$ cat src/rtl/writeback_unit.sv
`default_nettype none
// writeback_unit: buffers executor results in a small FIFO and retires one entry per cycle
// to the register file, resolving port/PC write conflicts. Rev 1.0
module writeback_unit #(
  parameter int BIT_WIDTH    = 32,
  parameter int REG_COUNT_L2 = 4,
  parameter int NUM_WR_PORTS = 2,
  parameter int DEPTH        = 4,
  parameter int PC_INDEX     = 15,
  parameter int AUTO_INC     = 1
) (
  input  logic                                 clk,
  input  logic                                 reset,
  input  logic                                 in_valid,
  output logic                                 in_ready,
  input  logic [BIT_WIDTH-1:0]                 in_pc,
  input  logic                                 in_update_pc,
  input  logic [BIT_WIDTH-1:0]                 in_new_pc,
  input  logic [NUM_WR_PORTS-1:0]              in_wr_en,
  input  logic [NUM_WR_PORTS*REG_COUNT_L2-1:0] in_wr_addr,
  input  logic [NUM_WR_PORTS*BIT_WIDTH-1:0]    in_wr_value,
  input  logic                                 stall,
  input  logic                                 flush,
  output logic [NUM_WR_PORTS-1:0]              regfile_write_enable,
  output logic [NUM_WR_PORTS*REG_COUNT_L2-1:0] regfile_write_addr,
  output logic [NUM_WR_PORTS*BIT_WIDTH-1:0]    regfile_write_value,
  output logic                                 regfile_update_pc,
  output logic [BIT_WIDTH-1:0]                 regfile_new_pc,
  output logic [31:0]                          retired_count,
  output logic                                 conflict_error,
  output logic                                 empty
);

  localparam int PW = $clog2(DEPTH);
  localparam int CW = $clog2(DEPTH + 1);
  localparam logic [REG_COUNT_L2-1:0] PC_ADDR    = REG_COUNT_L2'(PC_INDEX);
  localparam logic [CW-1:0]           FULL_COUNT = CW'(DEPTH);

  logic [BIT_WIDTH-1:0]                 fifo_pc     [DEPTH];
  logic                                 fifo_upd    [DEPTH];
  logic [BIT_WIDTH-1:0]                 fifo_new_pc [DEPTH];
  logic [NUM_WR_PORTS-1:0]              fifo_en     [DEPTH];
  logic [NUM_WR_PORTS*REG_COUNT_L2-1:0] fifo_addr   [DEPTH];
  logic [NUM_WR_PORTS*BIT_WIDTH-1:0]    fifo_value  [DEPTH];

  logic [PW-1:0] rd_ptr, wr_ptr;
  logic [CW-1:0] count;
  logic          full, pop, push;

  assign full     = (count == FULL_COUNT);
  assign empty    = (count == '0);
  assign pop      = !empty && !stall && !flush;
  assign in_ready = !reset && !flush && (!full || pop);
  assign push     = in_valid && in_ready;

  always_ff @(posedge clk or posedge reset) begin
    if (reset) begin
      rd_ptr <= '0;
      wr_ptr <= '0;
      count  <= '0;
    end else if (flush) begin
      rd_ptr <= wr_ptr;
      count  <= '0;
    end else begin
      if (push) wr_ptr <= wr_ptr + PW'(1);
      if (pop)  rd_ptr <= rd_ptr + PW'(1);
      case ({push, pop})
        2'b10:   count <= count + CW'(1);
        2'b01:   count <= count - CW'(1);
        default: count <= count;
      endcase
    end
  end

  // Storage needs no reset: occupancy alone decides what is valid.
  always_ff @(posedge clk) begin
    if (push) begin
      fifo_pc[wr_ptr]     <= in_pc;
      fifo_upd[wr_ptr]    <= in_update_pc;
      fifo_new_pc[wr_ptr] <= in_new_pc;
      fifo_en[wr_ptr]     <= in_wr_en;
      fifo_addr[wr_ptr]   <= in_wr_addr;
      fifo_value[wr_ptr]  <= in_wr_value;
    end
  end

  logic [NUM_WR_PORTS*REG_COUNT_L2-1:0] head_addr;
  logic [NUM_WR_PORTS-1:0]              head_en, en_next;
  logic                                 head_upd, pc_target, conflict_next, upd_next;
  logic [BIT_WIDTH-1:0]                 new_pc_next;

  assign head_addr = fifo_addr[rd_ptr];
  assign head_en   = fifo_en[rd_ptr];
  assign head_upd  = fifo_upd[rd_ptr];

  always_comb begin
    en_next       = head_en;
    pc_target     = 1'b0;
    conflict_next = 1'b0;
    for (int i = 0; i < NUM_WR_PORTS; i++) begin
      if (head_en[i] && head_addr[i*REG_COUNT_L2 +: REG_COUNT_L2] == PC_ADDR) begin
        pc_target = 1'b1;
        if (head_upd) begin
          en_next[i]    = 1'b0;
          conflict_next = 1'b1;
        end
      end
      // Lower-numbered port wins a same-address collision.
      for (int j = 0; j < NUM_WR_PORTS; j++) begin
        if (j < i && head_en[j] && head_en[i] &&
            head_addr[j*REG_COUNT_L2 +: REG_COUNT_L2] == head_addr[i*REG_COUNT_L2 +: REG_COUNT_L2]) begin
          en_next[i]    = 1'b0;
          conflict_next = 1'b1;
        end
      end
    end
    upd_next    = 1'b0;
    new_pc_next = fifo_new_pc[rd_ptr];
    if (head_upd) begin
      upd_next = 1'b1;
    end else if (AUTO_INC == 1 && !pc_target) begin
      upd_next    = 1'b1;
      new_pc_next = fifo_pc[rd_ptr] + BIT_WIDTH'(4);
    end
  end

  always_ff @(posedge clk or posedge reset) begin
    if (reset) begin
      regfile_write_enable <= '0;
      regfile_write_addr   <= '0;
      regfile_write_value  <= '0;
      regfile_update_pc    <= 1'b0;
      regfile_new_pc       <= '0;
      retired_count        <= '0;
      conflict_error       <= 1'b0;
    end else if (pop) begin
      regfile_write_enable <= en_next;
      regfile_write_addr   <= head_addr;
      regfile_write_value  <= fifo_value[rd_ptr];
      regfile_update_pc    <= upd_next;
      regfile_new_pc       <= new_pc_next;
      retired_count        <= retired_count + 32'd1;
      if (conflict_next) conflict_error <= 1'b1;
    end else begin
      regfile_write_enable <= '0;
      regfile_update_pc    <= 1'b0;
    end
  end

endmodule
`default_nettype wire

$ cat config.mk
export PLATFORM = asap7
export DESIGN_NAME = writeback_unit
export DESIGN_NICKNAME = d
export VERILOG_FILES = /design/src/rtl/writeback_unit.sv
export SDC_FILE = /design/constraint.sdc
export NUM_CORES = 1
export LEC_CHECK = 0
export BUFFER_PORTS_ARGS = -buffer_cell BUFx4_ASAP7_75t_R
export CAP_MARGIN = 20
export CORE_UTILIZATION = 30
export CORNER = TC
export DETAILED_ROUTE_END_ITERATION = 8
export PLACE_DENSITY = 0.49
export SYNTH_ARGS = -nofsm -noshare
export SYNTH_HDL_FRONTEND = slang
export SYNTH_SLANG_ARGS = --single-unit
export TNS_END_PERCENT = 5
$ cat constraint.sdc
# times in ps, capacitances in fF
create_clock -name clk -period 740 [get_ports clk]
set_input_delay 74 -clock clk [delete_from_list [all_inputs] [get_ports clk]]
set_output_delay 74 -clock clk [all_outputs]
set_load 5 [all_outputs]
==> impl_summary.txt, run 1 <==
----------------------------------------------------
[Timing]
  Clk_skew ... 12.4 ps
  Transition at the pin with the smallest max-transition slack ... between 200 and 300 ps
  Slew HR ... 0.135
  Minimum clock period after layout ... 580 ps
  Setup slack after layout ... ~160 ps
  Ratio of final minimum period to clock period ... 0.783
  Unrepaired setup endpoints after global routing ... no
  Achievable clock frequency ... 1720 MHz
  Setup-violating endpoint count in the final report ... 0
  TNS Setup ... 0 ps
  Final Max Tran Viols ... 0
  Final number of hold-violating endpoints ... 0

[Synth]
  Most instantiated flip-flop cell in the synthesis netlist ... DFFHQNx1
  Post-Syn Instances ... 3505
  Cell with the most instances after synthesis ... AO21x1
  Netlist Area Pre-Place ... approximately 460 um2
  Top cell type's share of synthesized area ... 0.352
  Share of synthesized registers carrying an async set or reset ... 0.209
  Largest cells by area after synthesis ... DFFHQNx1, DFFASRHQNx1, AO21x1, NOR2x1, OA211x2
  Portion of the post-synthesis area used by sequential elements ... 0.473
  Ys Warns ... 1
  Post-synthesis average cell area ... 0.131 um2
  Post-synth cell types ... 35
  Ranking of synthesized cells by instance count ... AO21x1, NOR2x1, DFFHQNx1
  #FFs+latches synth ... 703
  Top cell type by total area after synthesis ... DFFHQNx1

[Drt]
  Detail-routed net length per standard cell ... 2.50 um
  Count of routing violations after the opening detailed-route iteration ... 543
  Count of antenna-violating nets left after detailed routing ... 0
  Post-Route WL ... roughly 11 mm
  Residual DRC ... 0
  Total iterations of the first detailed-routing run ... 4
  M2 Wirelength ... 4.79 mm
  Total vias in the final route ... 30.0k
  Sum of M4 wire segment lengths after detailed routing ... between 500 and 600 um
  Detail Route M3 WL ... 5.15 mm
  Vias per cell ... 6.96

[CTS]
  Hold-fix buffers at CTS ... 140
  Reg clk slew, reported paths ... ~21 ps
  Clock sink count ... roughly 700
  Root cell of the clock tree ... BUFx8
  Number of buffers on the longest clock path ... 3
  Clock tree from TritonCTS ... done
  Total number of H-tree levels ... 2
  Clock latency of the later-clocked register in the worst-skew pair ... about 110 ps
  Postcts setup bufs ... 0
  Post-cts resize count ... 0
  Cts bufs inserted ... 44

[Floorplan]
  Starting density of the core ... 0.303
  Floorplan die area ... around 1700 um2
  Placeable core region ... 1520 um2
  Number of core rows ... between 100 and 150
  I/O Pins ... around 290
  X dimension of the die ... a little over 40 um
  Floorplan die height ... 41.2 um

[Place]
  Placer's final routability congestion estimate ... ~0.54
  DPL Wire Length ... 6.79 mm
  Placed Area ... 492 um2
  Place WS ... 185 ps
  Number of buffers added on ports ... 285

[Power]
  Switching share of power ... 0.338
  Int Pwr ... between 3000 and 4000 uW
  Portion of total power attributed to the clock network ... 0.155
  Combinational share of power ... 0.423
  Power per standard cell area ... 11400 nW/um2
  Sequential Power Share ... 0.423
  Max VDD drop ... between 3 and 4 mV
  Switching power total ... 2010 uW
  Leakage power total ... 0.402 uW

[Hold path]
  Worst Hold Endpoint ... fifo_pc[2][3]$_DFFE_PP_
  HP Start ... in_pc[3]
  Number of instances on the worst hold path ... 3
  Type of the worst min-delay path ... input port to register

[Setup path]
  Path depth of the worst reg2reg path ... 9
  Startpoint of the most critical register-to-register path ... rd_ptr[0]$_DFFE_PP0P_
  Master of the slowest instance on the critical path ... AND3x1
  Critical Path Max Stage Delay ... between 90 and 100 ps
  Critical path capture point type ... register
  Cell chain of the critical path ... BUFx6f -> NAND2x1 -> OA211x2 -> OA222x2 -> AND4x1 -> AND3x1 -> AND3x1 -> XOR2x2 -> OA21x2
  Dominant delay contributor by cell family on the critical path ... simple AND/OR/NAND/NOR gates
  RR Endpoint ... regfile_new_pc[31]$_DFFE_PP0P_
  Worst reg-to-reg setup slack ... around 160 ps
  Highest fanout seen on the critical path ... ~80
  Worst endpoint required time ... between 800 and 900 ps
  Critical path buffer and inverter count ... 1
  Startpoint Class ... register
  Most frequent cell on the critical path ... AND3x1
  Data arrival, critical path ... around 660 ps
  Setup Crit Path Kind ... register to register

[Finish]
  Area growth syn-to-layout ... 13.5%
  N_diodes ... 0
  Number of filler cells placed in the layout ... 7371
  Utilization after layout ... 0.344
  Fin area ... approximately 520 um2
  Net count, final ... 4050
  Ratio of cells with drive above 1 in the final layout ... 0.265

[Global route]
  Wire length of the first global-routing pass ... approximately 16 mm
  Largest net degree at the start of global routing ... 139
  Gr usage total ... 0.0744
  Number of global-route vias before repair ... between 20k and 30k
  Final global-route overflow total ... 0

[Run]
  Maximum Capacitance Violations ... 0

[Run status]
  Status ... finished clean

----------------------------------------------------
==> tightest hold or removal path: stages <==
cell and delay [ps]:
BUFx2 15, BUFx4 26, AO21x1 21
==> cell type report <==
type / count / area, um2 / area share
inverters: 381 / 16.8 / 0.0321
tie cells: 147 / 6.43 / 0.0123
repair buffers: 460 / 44.3 / 0.0847
multi-input cells: 2169 / 207 / 0.396
clock inverters: 15 / 2.73 / 0.00522
clock buffers: 67 / 16.9 / 0.0323
flip-flops and latches: 703 / 218 / 0.417
well taps: 361 / 10.5 / 0.0201
==> metal layers <==
layer,global-route usage,part of all wire,vias to the layer above
M7,0,0,-
M3,0.152,0.48,928
M6,0,0,0
M5,0.0152,0.028,0
M4,0.0138,0.048,213
M1,-,-,12100
M2,0.181,0.44,16700
==> per-stage QoR <==
stage          total power [uW]  hold slack (ps)  cells
2_1_floorplan              4670             55.2   3651
6_report                   5960             14.5   4303
3_3_place_gp               5070             58.3   4079
3_5_place_dp               5080             58.1   4079
5_1_grt                    6190             3.71   4303
4_1_cts                    6010             1.28   4301
==> power by group through the flow <==
| stage | sequential (uW) | combinational [uW] | clock, uW |
|---|---|---|---|
| 2_1_floorplan | 2530 | 2140 | 0 |
| 3_3_place_gp | 2560 | 2510 | 0 |
| 3_5_place_dp | 2560 | 2520 | 0 |
| 4_1_cts | 2520 | 2540 | 942 |
| 5_1_grt | 2550 | 2660 | 975 |
| 6_report | 2520 | 2520 | 921 |
==> cells by family (layout without fill, tap and decap cells) <==
group | Yosys count | in the layout | share of synthesized area
AOI/OAI and AO/OA | 1065 | 1065 | 0.231
and+or+nand+nor | 1058 | 1058 | 0.203
DFF | 703 | 703 | 0.473
buffers and inverters | 632 | 923 | 0.0765
xor gates and xnor gates | 46 | 46 | 0.0162
other | 1 | 147 | 0.0000950
==> worst max path at each step <==
| stage | depth (start not counted) | endpoint | from |
|---|---|---|---|
| 2_1_floorplan | 1 | conflict_error$_DFFE_PP0P_ | reset |
| 3_3_place_gp | 9 | regfile_new_pc[31]$_DFFE_PP0P_ | rd_ptr[0]$_DFFE_PP0P_ |
| 3_5_place_dp | 9 | regfile_new_pc[8]$_DFFE_PP0P_ | rd_ptr[1]$_DFFE_PP0P_ |
| 4_1_cts | 9 | regfile_new_pc[31]$_DFFE_PP0P_ | rd_ptr[0]$_DFFE_PP0P_ |
| 5_1_grt | 9 | regfile_new_pc[31]$_DFFE_PP0P_ | rd_ptr[0]$_DFFE_PP0P_ |
| 6_report | 9 | regfile_new_pc[31]$_DFFE_PP0P_ | rd_ptr[0]$_DFFE_PP0P_ |
==> state kept, by name, indices dropped and copies added (netlist names) <==
signal                count
fifo_value              256
fifo_new_pc             128
fifo_pc                 128
regfile_write_value      64
fifo_addr                32
regfile_new_pc           32
retired_count            32
fifo_en                   8
regfile_write_addr        8
fifo_upd                  4
count                     3
rd_ptr                    2
regfile_write_enable      2
wr_ptr                    2
conflict_error            1
regfile_update_pc         1
==> cell usage in the layout (no fill, tap or decap), types with 99 or more instances in the layout <==
cell type,count
BUFx2,148
NAND2x1,240
BUFx4,286
AO21x1,632
TIEHIx1,147
OA211x2,237
OA21x2,117
NOR2x1,578
DFFASRHQNx1,147
INVx1,379
OR3x1,99
DFFHQNx1,556
Power figures use the tool's default switching activity.
==> run 2: changes to the inputs <==
==> constraint.sdc (replaced) <==
# times in ps, capacitances in fF
create_clock -name clk -period 570 [get_ports clk]
set_input_delay 57 -clock clk [delete_from_list [all_inputs] [get_ports clk]]
set_output_delay 57 -clock clk [all_outputs]
set_load 5 [all_outputs]
==> impl_summary.txt, run 2 (synthesis gave the netlist of run 1 again) <==
----------------------------------------------------
[Place]
  Number of buffers added on ports ... 285 (unchanged)
  Place WS ... 74.9 ps (-110 ps)
  Placer's final routability congestion estimate ... 0.540 (-0.41%)
  DPL Wire Length ... 7.10 mm (+4.6%)
  Placed Area ... 494 um2 (+0.37%)

[CTS]
  Number of buffers on the longest clock path ... 3 (unchanged)
  Clock latency of the later-clocked register in the worst-skew pair ... 105 ps (about the same)
  Total number of H-tree levels ... 2 (unchanged)
  Reg clk slew, reported paths ... 17 ps (-4 ps)
  Cts bufs inserted ... 42 (-4.5%)
  Clock sink count ... 703 (unchanged)
  Clock tree from TritonCTS ... done
  Root cell of the clock tree ... BUFx8

[Power]
  Max VDD drop ... 3.67 mV (+18%)
  Overall power of the completed layout ... 7760 uW (+30%)
  Power per standard cell area ... 14500 nW/um2 (+27%)
  Leakage power total ... 0.416 uW (+3.5%)

[Drt]
  Sum of M4 wire segment lengths after detailed routing ... 528 um (+2.1%)
  Total iterations of the first detailed-routing run ... 6 (+2)
  M2 Wirelength ... 4.90 mm (+2.3%)
  Detail-routed net length per standard cell ... 2.48 um (-0.72%)
  Count of antenna-violating nets left after detailed routing ... 0 (unchanged)
  Total vias in the final route ... 30.8k (+2.9%)
  Vias per cell ... 6.92 (-0.61%)
  Count of routing violations after the opening detailed-route iteration ... 607 (+12%)
  Detail Route M3 WL ... 5.32 mm (+3.2%)
  Residual DRC ... 0 (unchanged)
  Uppermost layer routed ... M5
  Post-Route WL ... 11.1 mm (+2.7%)

[Setup path]
  Critical Path Max Stage Delay ... 86 ps (-6 ps)
  Setup Crit Path Kind ... register to register
  Highest fanout seen on the critical path ... 73 (-7.6%)
  Cell chain of the critical path ... BUFx10 -> INVx3 -> OAI21x1 -> AO21x1 -> AO33x2 -> OR2x2 -> OA211x2 -> OA211x2 -> OR3x1
  Master of the slowest instance on the critical path ... INVx3
  Data arrival, critical path ... 633 ps (-25 ps)
  Critical path capture point type ... register
  Dominant delay contributor by cell family on the critical path ... compound AO/OA/AOI/OAI gates
  Most frequent cell on the critical path ... OA211x2
  Critical path buffer and inverter count ... 2 (+1)
  Startpoint Class ... register
  Worst endpoint required time ... 658 ps (-160 ps)

[Run]
  Maximum Capacitance Violations ... 0 (unchanged)

[Floorplan]
  Floorplan die height ... 41.2 um (unchanged)
  X dimension of the die ... 41.2 um (unchanged)
  Placeable core region ... 1520 um2 (unchanged)
  Number of core rows ... 144 (unchanged)
  I/O Pins ... 286 (unchanged)
  Starting density of the core ... 0.303 (unchanged)
  Floorplan die area ... 1700 um2 (unchanged)

[Timing]
  Hold_ws ... 9.81 ps (-4.70 ps)
  Unrepaired setup endpoints after global routing ... no
  Setup-violating endpoint count in the final report ... 0 (unchanged)
  Clk_skew ... 12.9 ps (+0.507 ps)
  Final number of hold-violating endpoints ... 0 (unchanged)
  Minimum clock period after layout ... 544 ps (-35.3 ps)
  Setup slack after layout ... 25.6 ps (-135 ps)
  Achievable clock frequency ... 1840 MHz (+6.5%)
  Transition at the pin with the smallest max-transition slack ... 222 ps (-54.9 ps)
  Ratio of final minimum period to clock period ... 0.955 (+0.172)
  Final Max Tran Viols ... 0 (unchanged)
  Slew HR ... 0.307 (+0.171)
  TNS Setup ... 0 ps (unchanged)

[Run status]
  Status ... finished clean

[Finish]
  Ratio of cells with drive above 1 in the final layout ... 0.292 (+0.0272)
  Net count, final ... 4202 (+3.8%)
  Fin area ... 535 um2 (+2.3%)
  Area growth syn-to-layout ... 16.1%
  Max reg flops ... 256 (unchanged)
  Leading cell types in the layout, fill and taps excluded ... AO21x1, NOR2x1, DFFHQNx1
  Leading cell type in the layout, fill and taps excluded ... AO21x1
  N_diodes ... 0 (unchanged)
  Most flop-heavy register ... fifo_value
  Largest registers ranked by flip-flop count ... fifo_value: 256 flops, fifo_new_pc: 128 flops, fifo_pc: 128 flops

[Hold path]
  Type of the worst min-delay path ... input port to register

[Global route]
  Wire length of the first global-routing pass ... 16.3 mm (+2.6%)
  Largest net degree at the start of global routing ... 119 (-14%)
  Final global-route overflow total ... 0 (unchanged)
  Number of global-route vias before repair ... 27.6k (+2.8%)
  Gr usage total ... 0.0763 (+0.00188)

----------------------------------------------------
## run 2: cell types whose count changed in the layout (fill, tap and decap cells not counted), moves of 2 or more
cell / delta
BUFx16f: -2
BUFx2: +145
BUFx24: +5
BUFx3: +6
BUFx6f: +3
INVx6: -2
## run 2: final timing paths
path                                                 from                        endpoint  slack [ps]  cells past startpoint
max reg2reg                         rd_ptr[0]$_DFFE_PP0P_   regfile_new_pc[0]$_DFFE_PP0P_          26                      9
max in group asynchronous                           reset   retired_count[28]$_DFFE_PP0P_         423                      4
min                                          in_new_pc[6]     fifo_new_pc[2][6]$_DFFE_PP_          10                      3
max                                 rd_ptr[0]$_DFFE_PP0P_   regfile_new_pc[0]$_DFFE_PP0P_          26                      9
min in group asynchronous                           reset            count[2]$_DFFE_PP0P_          12                      3
min reg2reg                regfile_new_pc[10]$_DFFE_PP0P_  regfile_new_pc[10]$_DFFE_PP0P_          57                      1
## run 2: where the power goes
part	internal [uW]	total, uW	switching [uW]	leakage, uW
clock	638	1180	546	0.0278
combinational	1750	3310	1560	0.234
sequential	2760	3270	513	0.154
total	5150	7760	2610	0.416
## run 2: layout make-up
class	count	area, um2
fillers	7386	986
flip-flops and latches	703	218
multi-input cells	2169	207
repair buffers	614	56.8
clock buffers	68	17.1
inverters	381	16.8
well taps	361	10.5
tie cells	147	6.43
clock inverters	10	1.74
## run 2: what timing repair did
item,CTS,global route
hold buffers,276,6
endpoints found under the hold margin,587,18
resized for setup,0,0
setup buffers,0,0
## run 2: layer usage
metal	track usage	vias to the layer above
M5	0.0158	0
M7	0	-
M6	0	0
M3	0.157	979
M4	0.0134	222
M1	-	12400
M2	0.184	17200
## run 2: stage by stage
stage                     std cells   util
after floorplan                3651      -
after global placement         4091  0.325
after detailed placement       4091  0.325
after CTS                      4445  0.351
after global routing           4453  0.352
final                          4453  0.352
## run 2: tightest hold or removal path: stages
cell,delay [ps]
BUFx2,18
BUFx4,28
AO21x1,21
==> run 3: changes to the inputs <==
--- a/config.mk
+++ b/config.mk
@@ -7,10 +7,10 @@
 export LEC_CHECK = 0
 export BUFFER_PORTS_ARGS = -buffer_cell BUFx4_ASAP7_75t_R
 export CAP_MARGIN = 20
-export CORE_UTILIZATION = 30
+export CORE_UTILIZATION = 60
 export CORNER = TC
 export DETAILED_ROUTE_END_ITERATION = 8
-export PLACE_DENSITY = 0.49
+export PLACE_DENSITY = 0.83
 export SYNTH_ARGS = -nofsm -noshare
 export SYNTH_HDL_FRONTEND = slang
 export SYNTH_SLANG_ARGS = --single-unit
==> impl_summary.txt, run 3 (synthesis gave the netlist of run 1 again) <==
----------------------------------------------------
[Timing]
  Transition at the pin with the smallest max-transition slack ... 291 ps (+69.5 ps)
  Achievable clock frequency ... 1980 MHz (+7.7%)
  Final number of hold-violating endpoints ... 0 (unchanged)
  Slew HR ... 0.0893 (-0.217)
  Setup-violating endpoint count in the final report ... 0 (unchanged)
  Setup slack after layout ... 64.3 ps (+38.7 ps)
  Final Max Tran Viols ... 0 (unchanged)
  Ratio of final minimum period to clock period ... 0.887 (-0.0680)
  Minimum clock period after layout ... 506 ps (-38.7 ps)
  Unrepaired setup endpoints after global routing ... no
  Clk_skew ... 11.2 ps (-1.73 ps)
  TNS Setup ... 0 ps (unchanged)

[Drt]
  Count of antenna-violating nets left after detailed routing ... 0 (unchanged)
  Detail-routed net length per standard cell ... 2.16 um (-13%)
  Total vias in the final route ... 30.6k (-0.59%)
  Post-Route WL ... 9.06 mm (-18%)
  Total iterations of the first detailed-routing run ... 4 (-2)
  Count of routing violations after the opening detailed-route iteration ... 788 (+30%)
  Residual DRC ... 0 (unchanged)
  Vias per cell ... 7.31 (+5.7%)

[Place]
  DPL Wire Length ... 5.76 mm (-19%)
  Placer's final routability congestion estimate ... 0.567 (+5.0%)
  Number of buffers added on ports ... 285 (unchanged)
  Place WS ... 88.9 ps (+14.1 ps)
  Placed Area ... 490 um2 (-0.92%)

[Finish]
  Net count, final ... 4047 (-3.7%)
  Largest registers ranked by flip-flop count ... fifo_value: 256 flops, fifo_new_pc: 128 flops, fifo_pc: 128 flops
  Leading cell type in the layout, fill and taps excluded ... AO21x1
  Ratio of cells with drive above 1 in the final layout ... 0.263 (-0.0288)
  Max reg flops ... 256 (unchanged)
  Area growth syn-to-layout ... 12.1%
  Fin area ... 516 um2 (-3.4%)
  N_diodes ... 0 (unchanged)
  Most flop-heavy register ... fifo_value
  Leading cell types in the layout, fill and taps excluded ... AO21x1, NOR2x1, DFFHQNx1

[Run status]
  Status ... finished clean

[Hold path]
  Worst Hold Endpoint ... fifo_pc[2][31]$_DFFE_PP_
  Number of instances on the worst hold path ... 3 (unchanged)
  Type of the worst min-delay path ... input port to register
  HP Start ... in_pc[31]

[CTS]
  Clock tree from TritonCTS ... done
  Reg clk slew, reported paths ... 19 ps (+2 ps)
  Clock sink count ... 703 (unchanged)
  Clock latency of the later-clocked register in the worst-skew pair ... 99 ps (-6 ps)
  Cts bufs inserted ... 38 (-9.5%)
  Root cell of the clock tree ... BUFx8
  Total number of H-tree levels ... 2 (unchanged)
  Number of buffers on the longest clock path ... 3 (unchanged)
  Postcts setup bufs ... 0 (unchanged)

[Setup path]
  Worst reg-to-reg setup slack ... 64 ps (+39 ps)
  Startpoint of the most critical register-to-register path ... rd_ptr[0]$_DFFE_PP0P_
  Highest fanout seen on the critical path ... 111 (+52%)
  Worst endpoint required time ... 641 ps (-17 ps)
  Setup Crit Path Kind ... register to register
  RR Endpoint ... regfile_write_value[10]$_DFFE_PP0P_
  Start point of the critical path ... rd_ptr[0]$_DFFE_PP0P_
  Startpoint Class ... register
  Path depth of the worst reg2reg path ... 7 (-2)
  Critical path capture point type ... register
  Data arrival, critical path ... 577 ps (-56 ps)

[Floorplan]
  Floorplan die area ... 882 um2 (-48%)
  I/O Pins ... 286 (unchanged)
  Placeable core region ... 761 um2 (-50%)
  X dimension of the die ... 29.7 um (-28%)
  Floorplan die height ... 29.7 um (-28%)
  Number of core rows ... 102 (-29%)
  Starting density of the core ... 0.605 (+0.302)

[Global route]
  Gr usage total ... 0.121 (+0.0447)
  Wire length of the first global-routing pass ... 14.2 mm (-13%)
  Number of global-route vias before repair ... 27.9k (+1.1%)
  Largest net degree at the start of global routing ... 149 (+25%)
  Final global-route overflow total ... 0 (unchanged)

[Power]
  Leakage power total ... 0.398 uW (-4.4%)
  Max VDD drop ... 5.82 mV (+59%)
  Power per standard cell area ... 14700 nW/um2 (+1.4%)

[Run]
  Maximum Capacitance Violations ... 0 (unchanged)

----------------------------------------------------
## run 3: cell types whose count changed in the layout (fill, tap and decap cells not counted), moves of 2 or more
cell,previous run,this run
BUFx10,15,12
BUFx16f,37,34
BUFx2,293,154
BUFx24,7,3
BUFx3,19,12
BUFx6f,16,13
BUFx8,6,8
INVx2,0,2
## run 3: worst max-delay path: stages, from the launching register on
cell	delay, ps
DFFASRHQNx1	78
BUFx6f	53
BUFx6f	51
BUFx6f	73
NAND2x1	39
OA211x2	33
OR3x1	19
OA21x2	22
## run 3: per-stage QoR
step	util	cells	total power [uW]	hold slack [ps]
after floorplan	-	3651	6060	55.2
after global placement	0.643	3974	6510	57.1
after detailed placement	0.643	3974	6550	57.9
after CTS	0.678	4186	7600	0.111
after global routing	0.678	4188	7830	0.307
final	0.678	4188	7600	5.95
## run 3: cell type report
class	count	area [um2]
inverters	381	16.8
flip-flops and latches	703	218
clock buffers	62	15.3
repair buffers	463	44.5
multi-input cells	2169	207
well taps	256	7.46
clock inverters	7	0.612
tie cells	147	6.43
fillers	3813	245
## run 3: how the worst max path moves through the flow
stage | to | slack [ps] | cells after the start
6_report | regfile_write_value[10]$_DFFE_PP0P_ | 64 | 7
5_1_grt | regfile_new_pc[25]$_DFFE_PP0P_ | 61 | 10
4_1_cts | regfile_new_pc[8]$_DFFE_PP0P_ | 84 | 9
3_5_place_dp | regfile_new_pc[8]$_DFFE_PP0P_ | 89 | 9
3_3_place_gp | regfile_new_pc[8]$_DFFE_PP0P_ | 91 | 9
2_1_floorplan | conflict_error$_DFFE_PP0P_ | 115 | 1
## run 3: what timing repair did
| item | 4_1_cts | 5_1_grt |
|---|---|---|
| endpoints found under the setup margin | 0 | 0 |
| hold buffers | 143 | 2 |
| endpoints found under the hold margin | 559 | 8 |
| resized for setup | 0 | 0 |
## run 3: where the power goes
group	internal (uW)	switching [uW]	total (uW)	leakage [uW]
Clock	562	497	1060	0.0241
Combinational	1730	1530	3260	0.219
Sequential	2760	523	3280	0.154
Total	5050	2550	7600	0.398
## run 3: per-layer routing
layer  routed length (um)  track usage  vias up
M4                    935       0.0227      237
M1                      -            -    12100
M3                   4580        0.260     1721
M6                      2            0        0
M7                      0            0        -
M5                    294       0.0261        2
M2                   3250        0.279    16600
